$ cat config.mk
export PLATFORM = asap7
export DESIGN_NAME = gate_accumulator
export DESIGN_NICKNAME = d
export VERILOG_FILES = /design/src/rtl/gate_accumulator_pkg.sv /design/src/rtl/nbit_carrylookahead.sv /design/src/rtl/gate_accumulator.sv
export SDC_FILE = /design/constraint.sdc
export NUM_CORES = 1
export LEC_CHECK = 0
export BUFFER_PORTS_ARGS = -buffer_cell BUFx2_ASAP7_75t_R
export CORE_ASPECT_RATIO = 1.5
export CORE_UTILIZATION = 60
export CORNER = TC
export CTS_BUF_LIST = BUFx8_ASAP7_75t_R
export DETAILED_ROUTE_END_ITERATION = 8
export PLACE_DENSITY = 0.94
export SLEW_MARGIN = 20
export SYNTH_ARGS = -nofsm -noshare
export SYNTH_HDL_FRONTEND = slang
export SYNTH_HIERARCHICAL = 1
export SYNTH_MINIMUM_KEEP_SIZE = 0
export SYNTH_SLANG_ARGS = --single-unit
$ cat constraint.sdc
# times in ps, capacitances in fF
create_clock -name clk -period 570 [get_ports clk]
set_input_delay 28.5 -clock clk [delete_from_list [all_inputs] [get_ports clk]]
set_output_delay 28.5 -clock clk [all_outputs]
set_load 5 [all_outputs]
$ cat src/rtl/gate_accumulator_pkg.sv
// ============================================================================
// Module : gate_accumulator_pkg
// Brief  : Shared fixed-point defaults and FSM encodings for the gate accumulator.
// Rev    : 1.0  initial release
// ============================================================================
`default_nettype none

package gate_accumulator_pkg;

    localparam int DEFAULT_WIDTH     = 11;
    localparam int DEFAULT_COUNT     = 16;
    localparam int DEFAULT_ACC_WIDTH = 15;

    typedef logic [0:0] state_t;

    localparam state_t ST_ACCUM = 1'b0;
    localparam state_t ST_DONE  = 1'b1;

endpackage

`default_nettype wire

$ cat src/rtl/nbit_carrylookahead.sv
// ============================================================================
// Module : nbit_carrylookahead
// Brief  : Parameterised adder with fully flattened carry-lookahead carries.
// Rev    : 1.0  initial release
// ============================================================================
`default_nettype none

module nbit_carrylookahead #(
    parameter int WIDTH = 8
) (
    input  logic [WIDTH-1:0] a,
    input  logic [WIDTH-1:0] b,
    input  logic             cin,
    output logic [WIDTH-1:0] sum,
    output logic             cout
);

    logic [WIDTH-1:0] w_p;
    logic [WIDTH-1:0] w_g;
    logic [WIDTH:0]   w_c;

    assign w_p = a ^ b;
    assign w_g = a & b;

    // Each carry is the OR of every generate term propagated up to it, so
    // no carry depends on another carry.
    always_comb begin
        logic v_run;
        logic v_carry;
        w_c    = '0;
        w_c[0] = cin;
        for (int i = 0; i < WIDTH; i++) begin
            v_carry = w_g[i];
            v_run   = w_p[i];
            for (int j = i - 1; j >= 0; j--) begin
                v_carry = v_carry | (v_run & w_g[j]);
                v_run   = v_run & w_p[j];
            end
            v_carry    = v_carry | (v_run & cin);
            w_c[i + 1] = v_carry;
        end
    end

    generate
        for (genvar k = 0; k < WIDTH; k++) begin : g_sum_bit
            assign sum[k] = w_p[k] ^ w_c[k];
        end
    endgenerate

    assign cout = w_c[WIDTH];

endmodule

`default_nettype wire

$ cat src/rtl/gate_accumulator.sv
// ============================================================================
// Module : gate_accumulator
// Brief  : Signed accumulator of COUNT streamed terms with saturated result,
//          valid/ready on both sides.
// Rev    : 1.0  initial release
// ============================================================================
`default_nettype none

module gate_accumulator
    import gate_accumulator_pkg::*;
#(
    parameter int WIDTH     = DEFAULT_WIDTH,
    parameter int COUNT     = DEFAULT_COUNT,
    parameter int ACC_WIDTH = DEFAULT_ACC_WIDTH
) (
    input  logic             clk,
    input  logic             rst,
    input  logic             clear,
    input  logic             in_valid,
    output logic             in_ready,
    input  logic [WIDTH-1:0] in_data,
    output logic             out_valid,
    input  logic             out_ready,
    output logic [WIDTH-1:0] out_data,
    output logic             out_sat
);

    localparam int CNT_WIDTH = (COUNT > 1) ? $clog2(COUNT) : 1;

    localparam logic [CNT_WIDTH-1:0] c_last    = CNT_WIDTH'(COUNT - 1);
    localparam logic [WIDTH-1:0]     c_sat_max = {1'b0, {(WIDTH-1){1'b1}}};
    localparam logic [WIDTH-1:0]     c_sat_min = {1'b1, {(WIDTH-1){1'b0}}};

    state_t                 r_state;
    state_t                 w_state_next;
    logic [ACC_WIDTH-1:0]   r_acc;
    logic [CNT_WIDTH-1:0]   r_cnt;
    logic [ACC_WIDTH-1:0]   w_term;
    logic [ACC_WIDTH-1:0]   w_sum;
    logic                   w_carry_unused;
    logic                   w_take;
    logic                   w_last;
    logic [ACC_WIDTH-WIDTH:0] w_hi;
    logic                   w_ovf;
    logic [WIDTH-1:0]       w_sat_data;

    assign w_term = {{(ACC_WIDTH-WIDTH){in_data[WIDTH-1]}}, in_data};

    nbit_carrylookahead #(
        .WIDTH (ACC_WIDTH)
    ) u_cla (
        .a    (r_acc),
        .b    (w_term),
        .cin  (1'b0),
        .sum  (w_sum),
        .cout (w_carry_unused)
    );

    // A clear in the same cycle wins over the term, which is dropped.
    assign w_take = in_valid && (r_state == ST_ACCUM) && !clear;
    assign w_last = (r_cnt == c_last);

    // The sum fits in WIDTH bits only when all bits from the result sign up are equal.
    assign w_hi       = w_sum[ACC_WIDTH-1:WIDTH-1];
    assign w_ovf      = !((&w_hi) || !(|w_hi));
    assign w_sat_data = !w_ovf ? w_sum[WIDTH-1:0]
                      : (w_sum[ACC_WIDTH-1] ? c_sat_min : c_sat_max);

    always_ff @(posedge clk) begin
        if (rst) begin
            r_state <= ST_ACCUM;
        end else begin
            r_state <= w_state_next;
        end
    end

    always_comb begin
        w_state_next = r_state;
        case (r_state)
            ST_ACCUM: if (w_take && w_last) w_state_next = ST_DONE;
            ST_DONE:  if (out_ready)        w_state_next = ST_ACCUM;
            default:                        w_state_next = ST_ACCUM;
        endcase
    end

    always_comb begin
        in_ready  = (r_state == ST_ACCUM);
        out_valid = (r_state == ST_DONE);
    end

    always_ff @(posedge clk) begin
        if (rst) begin
            r_acc    <= '0;
            r_cnt    <= '0;
            out_data <= '0;
            out_sat  <= 1'b0;
        end else if (r_state == ST_ACCUM) begin
            if (clear) begin
                r_acc <= '0;
                r_cnt <= '0;
            end else if (w_take) begin
                if (w_last) begin
                    out_data <= w_sat_data;
                    out_sat  <= w_ovf;
                    r_acc    <= '0;
                    r_cnt    <= '0;
                end else begin
                    r_acc <= w_sum;
                    r_cnt <= r_cnt + 1'b1;
                end
            end
        end
    end

endmodule

`default_nettype wire
# After elaboration in Yosys (flattened, before gate mapping)
# Index checks and enable logic that the tools add are counted.
[word_totals]
register_bits = 32
in_bits = 16
[op_classes]
addsub = 1
eq_ne = 1
n_mux = 11
bitwise_logic = 278
n_reduce_logical = 12
[op_table]
columns = ["operator", "n"]
rows = [
  ["$and A1 B1 Y1", 169],
  ["$or A1 B1 Y1", 91],
  ["$mux W15", 3],
  ["$mux W11", 2],
  ["$xor A15 B15 Y15", 1],
  ["$and A14 B14 Y14", 1],
  ["$xor A1 B1 Y1", 14],
  ["$mux W4", 3],
  ["$reduce_and A5 Y1", 1],
  ["$reduce_or A5 Y1", 1],
  ["$add A4 B1 Y4 const B", 1],
  ["$eq A4 B4 Y1 const B", 1],
  ["$reduce_and A4 Y1", 1],
  ["$logic_and A1 B1 Y1", 3],
  ["$logic_not A1 Y1", 3],
  ["$mux W1", 2],
  ["$not A1 Y1", 2],
  ["$pmux W1 S2", 1],
  ["$reduce_and A2 Y1", 1],
  ["$reduce_bool A2 Y1", 1],
  ["$logic_or A1 B1 Y1", 1],
]

# Logic depth before layout (Yosys ltp)
# Gate-level depths: netlist (run 1).
[depth]
ltp_word = 20
ltp_mapped = 20

# By module
# The synthesis (run 1) kept the hierarchy.
[by_module_without_submodules]
columns = ["module", "n_inst", "cells_per_inst", "area_each_um2", "seq_area_each_um2"]
rows = [
  ["gate_accumulator", 1, 171, 21.826, 9.331],
  ["nbit_carrylookahead", 1, 106, 12.247, 0.000],
]

# Worst setup path before layout (run 1)
# Ideal clock, no wire load.
[synth_timing]
kind = "reg-to-reg"
from = "register r_acc[0]"
to = "register out_data[6]"
t_arrival_ps = 500.7
path_slack_ps = 47.9
path_stages_with_launch = 21
n_path_buf = 1
period_less_slack_ps = 522.1
cell_sequence = "DFFHQNx1 INVx1 MAJx2 MAJx2 FAx1 INVx1 FAx1 INVx1 FAx1 INVx1 FAx1 AOI21x1 AO21x1 AO221x1 OA21x2 XOR2x2 AND4x1 OR2x2 BUFx2 NAND2x1 AOI221x1"
[synth_between]
elab_chain_len = 8
word_cells_on_any_way = 25
[synth_rtl]
columns = ["element", "line", "rtl"]
rows = [
  ["from (decl)", "gate_accumulator.sv:36", "logic [ACC_WIDTH-1:0] r_acc;"],
  ["from (signal assigned)", "gate_accumulator.sv:108", "r_acc <= w_sum;"],
  ["$and A14 B14 Y14 (*)", "nbit_carrylookahead.sv:23", "assign w_g = a & b;"],
  ["$and A1 B1 Y1 (*)", "nbit_carrylookahead.sv:36", "v_carry = v_carry | (v_run & w_g[j]);"],
  ["$or A1 B1 Y1 (*)", "nbit_carrylookahead.sv:36", ""],
  ["$xor A1 B1 Y1 (*)", "nbit_carrylookahead.sv:46", "assign sum[k] = w_p[k] ^ w_c[k];"],
  ["net w_sum[10]", "gate_accumulator.sv:39", "logic [ACC_WIDTH-1:0] w_sum;"],
  ["$reduce_or A5 Y1", "gate_accumulator.sv:65", "assign w_ovf = !((&w_hi) || !(|w_hi));"],
  ["$logic_not A1 Y1", "gate_accumulator.sv:65", ""],
  ["$logic_or A1 B1 Y1 (*)", "gate_accumulator.sv:65", ""],
  ["$mux W11 (*)", "gate_accumulator.sv:66", "assign w_sat_data = !w_ovf ? w_sum[WIDTH-1:0]"],
  ["to (signal assigned)", "gate_accumulator.sv:103", "out_data <= w_sat_data;"],
  ["to (decl)", "gate_accumulator.sv:24", "output logic [WIDTH-1:0] out_data,"],
]
# The timed path passes the listed nets; every way through them passes the cells marked *.
# A chain may end at the register's enable or synchronous reset.

# Worst setup path after layout (run 1)
[layout_timing]
from = "register r_acc[0]"
to = "register out_data[7]"
# Same word-level chain as after synthesis.

==> results of run 1 <==
state kept, by name (all words and copies together) (netlist names):
register and cells:
out_data 11, out_valid 1, r_cnt 4, out_sat 1
r_acc 15
report_power, final:
group / switching (mW) / leakage (nW) / internal (mW) / total, mW
clock network: 0.0233 / 1.48 / 0.0362 / 0.0595
logic: 0.0333 / 23.2 / 0.0293 / 0.0626
registers: 0.000785 / 7.07 / 0.0708 / 0.0716
total: 0.0574 / 31.7 / 0.136 / 0.194
layout by cell type (no fill, tap or decap), types with 5 or more instances in the layout:
cell,instances
AND2x2,24
AND3x1,17
AO21x1,9
AO221x1,5
AO22x1,5
AOI21x1,5
AOI221x1,11
BUFx2,29
BUFx8,6
DFFHQNx1,32
FAx1,7
INVx1,55
NAND2x1,15
OA211x2,7
OA21x2,21
OR3x1,7
XOR2x2,12
worst reg2reg max path, stage delays in order, from the launching register on:
cell and delay [ps]:
DFFHQNx1 49, INVx1 14, MAJx2 30, MAJx2 30
FAx1 21, INVx1 17, FAx1 24, INVx1 18
FAx1 23, INVx1 18, FAx1 35, AOI21x1 16
AO21x1 23, AO221x1 29, OA21x2 19, XOR2x2 29
OR4x1 41, AOI21x1 53, AOI221x1 40
through the flow:
step	cell area [sq um]	utilization, %	total power [mW]
detailed placement	37.2	68.5	0.136
CTS	38.4	70.6	0.194
global placement	37.2	68.5	0.135
finish	38.4	70.6	0.194
floorplan	34.1	-	0.128
global route	38.4	70.6	0.199
metal layers:
layer / part of all wire [%] / track usage, %
M5: 3.2 / 2.83
M7: 0 / 0
M2: 35 / 17.5
M4: 8.6 / 2.29
M6: 0 / 0
M3: 53 / 18.9
area by class of cell:
class                           count  area [sq um]  area share [%]
Sequential cell                    32          9.33            24.3
Tap cell                           66          1.92            5.02
Multi-Input combinational cell    180          21.4            55.9
Clock buffer                        6          1.05            2.74
Timing Repair Buffer               29          2.11            5.51
Clock inverter                      2        0.0875           0.228
Tie cell                            2        0.0875           0.228
Inverter                           53          2.32            6.04
worst min-delay path by stage:
stage	cells past startpoint	slack, ps	endpoint
detailed placement	3	59	out_valid
CTS	3	9	out_valid
global route	3	9	out_valid
global placement	3	58	out_valid
finish	3	9	out_valid
floorplan	1	27	out_data[5]
==> flow_metrics.tcl, run 1 <==
set metrics [dict create \
    wl_m2_um 205 \
    clk_pin_slew_ps 14 \
    die_h_um 11.2 \
    globalRouteOverflowTotal 0 \
    worst_slew_pin_slew_ps 143 \
    avgSynthCellArea_sq_um 0.123 \
    dpl.hpwl_um 454 \
    crit_path_end_kind "register" \
    vdd.ir_drop.worst_v 0.00127 \
    yosysWarnings 33 \
    cts-resized-gates 0 \
    area_delta_synth_final_pct 12.7 \
    antenna_cells 0 \
    drive_above_1_share_pct 37.8 \
    finalSetupTns_ps 0 \
    cp_data_arrival_time_ps 575 \
    clock_sinks 32 \
    cts_buffers 5 \
    max_stage_delay_ps 53 \
    wl_m4_um 51 \
    min_path_type "input pin to register" \
    io_buffers 29 \
    cts_hold_buf 0 \
    min_from "out_ready" \
    slew_violations 0 \
    cap_violations 0 \
    synth.cell_area_sq_um 34.0 \
    crit_family "compound AO/OA/AOI/OAI gates" \
    hold_viol 0 \
    r2r-start "r_acc[0]" \
    critPathKind "register to register" \
    grt_max_degree 21 \
    clock_path_buffers 2 \
    dp_slack_ps 38.4 \
    cts_tree "built" \
    place.gp.congestion 0.517 \
    postCtsSetupBuffers 0 \
    vias 2415 \
    die-area_sq_um 91.5 \
    syn_inst 276 \
    rsz0062_at_grt "false" \
    fill_cells 281 \
    fmax_mhz 1860 \
    cts-root-buf "BUFx8" \
    power.density_mw_per_mm2 5050 \
    clk_latency_ps 47 \
    grt_pass1_vias 2409 \
    worstSetupPathDepth 18 \
    period_needed_ps 538 \
    worst-path-buf-inv 4 \
    fin_nets 326 \
    reg2reg_to "out_data[7]" \
    status "complete, no violations" \
    reg2reg_depth 18 \
    period_share_pct 94.4 \
    drt_iter0_drc 55 \
    drc 0 \
    hold_slack_ps 9.40 \
    via_per_inst 6.53 \
    wl_per_cell_um 1.60 \
    row_count 33 \
    dp_cells 362 \
    p_leak_nw 31.7 \
    dieWidth_um 8.15 \
    critPathMaxFanout 11 \
    initial_core_util_pct 62.6 \
    crit_chain "INVx1 -> MAJx2 -> MAJx2 -> FAx1 -> INVx1 -> FAx1 -> INVx1 -> FAx1 -> INVx1 -> FAx1 -> AOI21x1 -> AO21x1 -> AO221x1 -> OA21x2 -> XOR2x2 -> OR4x1 -> AOI21x1 -> AOI221x1" \
    wl_um 592 \
    grt_pass1_wl_um 1020 \
    gr-usage-all-layers_pct 8.59 \
    setup.worst_path.end "out_data[7]" \
    dr.pass1.iters 4 \
    max_slew_margin_pct 55.3 \
    finalSetupViolations 0 \
    ant_nets 0 \
    crit_start "r_acc[0]" \
    critPathLaunchType "register" \
    htree_levels 2 \
    layout.cells.non_filler 370 \
    wl_m3_um 314 \
    rrSetupSlack_ps 32 \
    setup_ws_ps 31.6 \
    required_ps 606 \
    worst_path_max_delay_cell "AOI21x1" \
    ioPinCount 30 \
    fin_skew_ps 2.16 \
    core_area_sq_um 54.4 \
]
(Power assumes the default switching activity.)
==> inputs of run 2 (changes only) <==
--- a/config.mk
+++ b/config.mk
@@ -12,5 +12,5 @@
 export CTS_BUF_LIST = BUFx8_ASAP7_75t_R
 export DETAILED_ROUTE_END_ITERATION = 8
-export PLACE_DENSITY = 0.94
+export PLACE_DENSITY_LB_ADDON = 0.05
 export SLEW_MARGIN = 20
 export SYNTH_ARGS = -nofsm -noshare
==> constraint.sdc (replaced) <==
# times in ps, capacitances in fF
create_clock -name clk -period 570 [get_ports clk]
set_input_delay 0 -clock clk [delete_from_list [all_inputs] [get_ports clk]]
set_output_delay 0 -clock clk [all_outputs]
set_load 5 [all_outputs]
==> run 2 against run 1 <==
Die area is the same. Count of clock-buffer cells in the layout unchanged. Maximum frequency rose by 0.21%. First-iteration DRC count decreased by 22%. Critical path depth is the same. Via count down 0.29%. Hold slack lost 5.3 ps. Clock power about the same. Sequential share of layout area decreased by 0.27 points. Combinational power about the same. Power is essentially flat. Largest cell class unchanged.
==> flow_metrics.tcl, run 2 (synthesis results as in run 1) <==
set metrics [dict create \
    status "complete, no violations" \
    reg2reg_to "out_data[5]" \
    critPathLaunchType "register" \
    core_area_sq_um 54.4 \
    htree_levels 2 \
    cp_data_arrival_time_ps 573 \
    crit_path_end_kind "register" \
    dieWidth_um 8.15 \
    period_share_pct 94.3 \
    die-area_sq_um 91.5 \
    ioPinCount 30 \
    row_count 33 \
    register_area_sq_um 9.33 \
    cap_violations 0 \
    grt_pass1_vias 2388 \
    ant_nets 0 \
    initial_core_util_pct 62.6 \
    wl_m3_um 301 \
    fin_skew_ps 2.36 \
    die_h_um 11.2 \
    wl_m4_um 39 \
    rrSetupSlack_ps 33 \
    hold_viol 0 \
    slew_violations 0 \
    drt_iter0_drc 43 \
    design_area_sq_um 38.8 \
    vdd.ir_drop.worst_v 0.00112 \
    dr.pass1.iters 2 \
    top_register "r_acc" \
    worst_slew_pin_slew_ps 145 \
    gr-usage-all-layers_pct 8.45 \
    clock_sinks 32 \
    io_buffers 29 \
    reg_top3 "r_acc (15), out_data (11), r_cnt (4)" \
    fill_cells 305 \
    vias 2408 \
    multi_input_area_sq_um 21.4 \
    wl_per_cell_um 1.55 \
    rsz0062_at_grt "false" \
    final_cell_mix "55 x INVx1, 35 x BUFx2, 32 x DFFHQNx1" \
    p_leak_nw 32.3 \
    layout_commonest_cell "INVx1" \
    min_delay_worst_endpoint "r_cnt[1]" \
    cts-root-buf "BUFx8" \
    drc 0 \
    drive_above_1_share_pct 39.0 \
    clk_latency_ps 47 \
    finalSetupTns_ps 0 \
    cts_tree "built" \
    place.gp.congestion 0.545 \
    fin_nets 332 \
    clk_pin_slew_ps 14 \
    cts_buffers 5 \
    critPathMaxFanout 11 \
    largest_reg_flops 15 \
    required_ps 605 \
    wl_um 584 \
    via_per_inst 6.40 \
    reg2reg_depth 18 \
    fmax_mhz 1860 \
    globalRouteOverflowTotal 0 \
    grt_pass1_wl_um 1010 \
    period_needed_ps 537 \
    area_delta_synth_final_pct 14.0 \
    power.density_mw_per_mm2 4990 \
    r2r-start "r_acc[0]" \
    wl_m2_um 227 \
    grt_max_degree 21 \
    placed_area_sq_um 37.2 \
    min_from "in_valid" \
    min_path_cells 3 \
    critPathKind "register to register" \
    antenna_cells 0 \
    dpl.hpwl_um 440 \
    min_path_type "input pin to register" \
    clock_path_buffers 2 \
    finalSetupViolations 0 \
    max_slew_margin_pct 54.7 \
]
==> run 2: cell types whose count changed in the layout (fill, tap and decap cells not counted), sizes merged <==
cell / change
BUF: +6
==> run 2: repair_timing <==
action                                 CTS  global route
setup buffers                            0             0
gates resized for setup                  0             0
hold buffers                             6             0
endpoints found under the hold margin   13             0
==> run 2: per-stage QoR <==
step	worst slack, ps	total power [mW]	cells	utilization [%]	hold slack (ps)
after floorplan	47.9	0.128	277	-	-1.89
after global placement	48.2	0.136	362	68.5	30.2
after detailed placement	40.0	0.136	362	68.5	30.9
after CTS	31.2	0.194	376	71.4	3.96
after global routing	8.29	0.200	376	71.4	7.19
final	32.8	0.194	376	71.4	4.13
==> run 2: final cells by class <==
cell class | instances | share of cell area, %
multi-input cells | 180 | 55.3
clock buffers | 6 | 2.71
inverters | 53 | 5.98
tie cells | 2 | 0.225
flip-flops and latches | 32 | 24.1
repair buffers | 35 | 6.58
well taps | 66 | 4.96
clock inverters | 2 | 0.225
==> run 2: report_power, final <==
part / internal, mW / switching [mW]
clock: 0.0362 / 0.0232
combinational: 0.0296 / 0.0331
sequential: 0.0708 / 0.000773
==> run 2: metal layers <==
metal	GRT usage [%]	share of wire, %	up-vias
M1	-	-	986
M2	17.9	39	1317
M3	18.3	52	88
M4	2.34	6.7	17
M5	2.41	2.6	0
M6	0	0	0
M7	0	0	-
==> run 2: worst max-delay path: stages (launching register included) <==
cell and delay (ps):
DFFHQNx1 49, INVx1 14, MAJx2 30, MAJx2 30
FAx1 21, INVx1 17, FAx1 22, INVx1 18
FAx1 23, INVx1 18, FAx1 35, AOI21x1 16
AO21x1 24, AO221x1 28, OA21x2 19, XOR2x2 29
OR4x1 40, AOI21x1 55, AOI221x1 38
==> run 2: worst max-delay path by stage <==
stage | startpoint | to | slack (ps) | cells after the start
floorplan | r_acc[0] | out_data[6] | 48 | 20
global placement | r_acc[0] | out_data[7] | 48 | 18
detailed placement | r_acc[0] | out_data[1] | 40 | 18
CTS | r_acc[0] | out_data[5] | 31 | 18
global route | r_acc[0] | out_data[2] | 8 | 18
finish | r_acc[0] | out_data[5] | 33 | 18
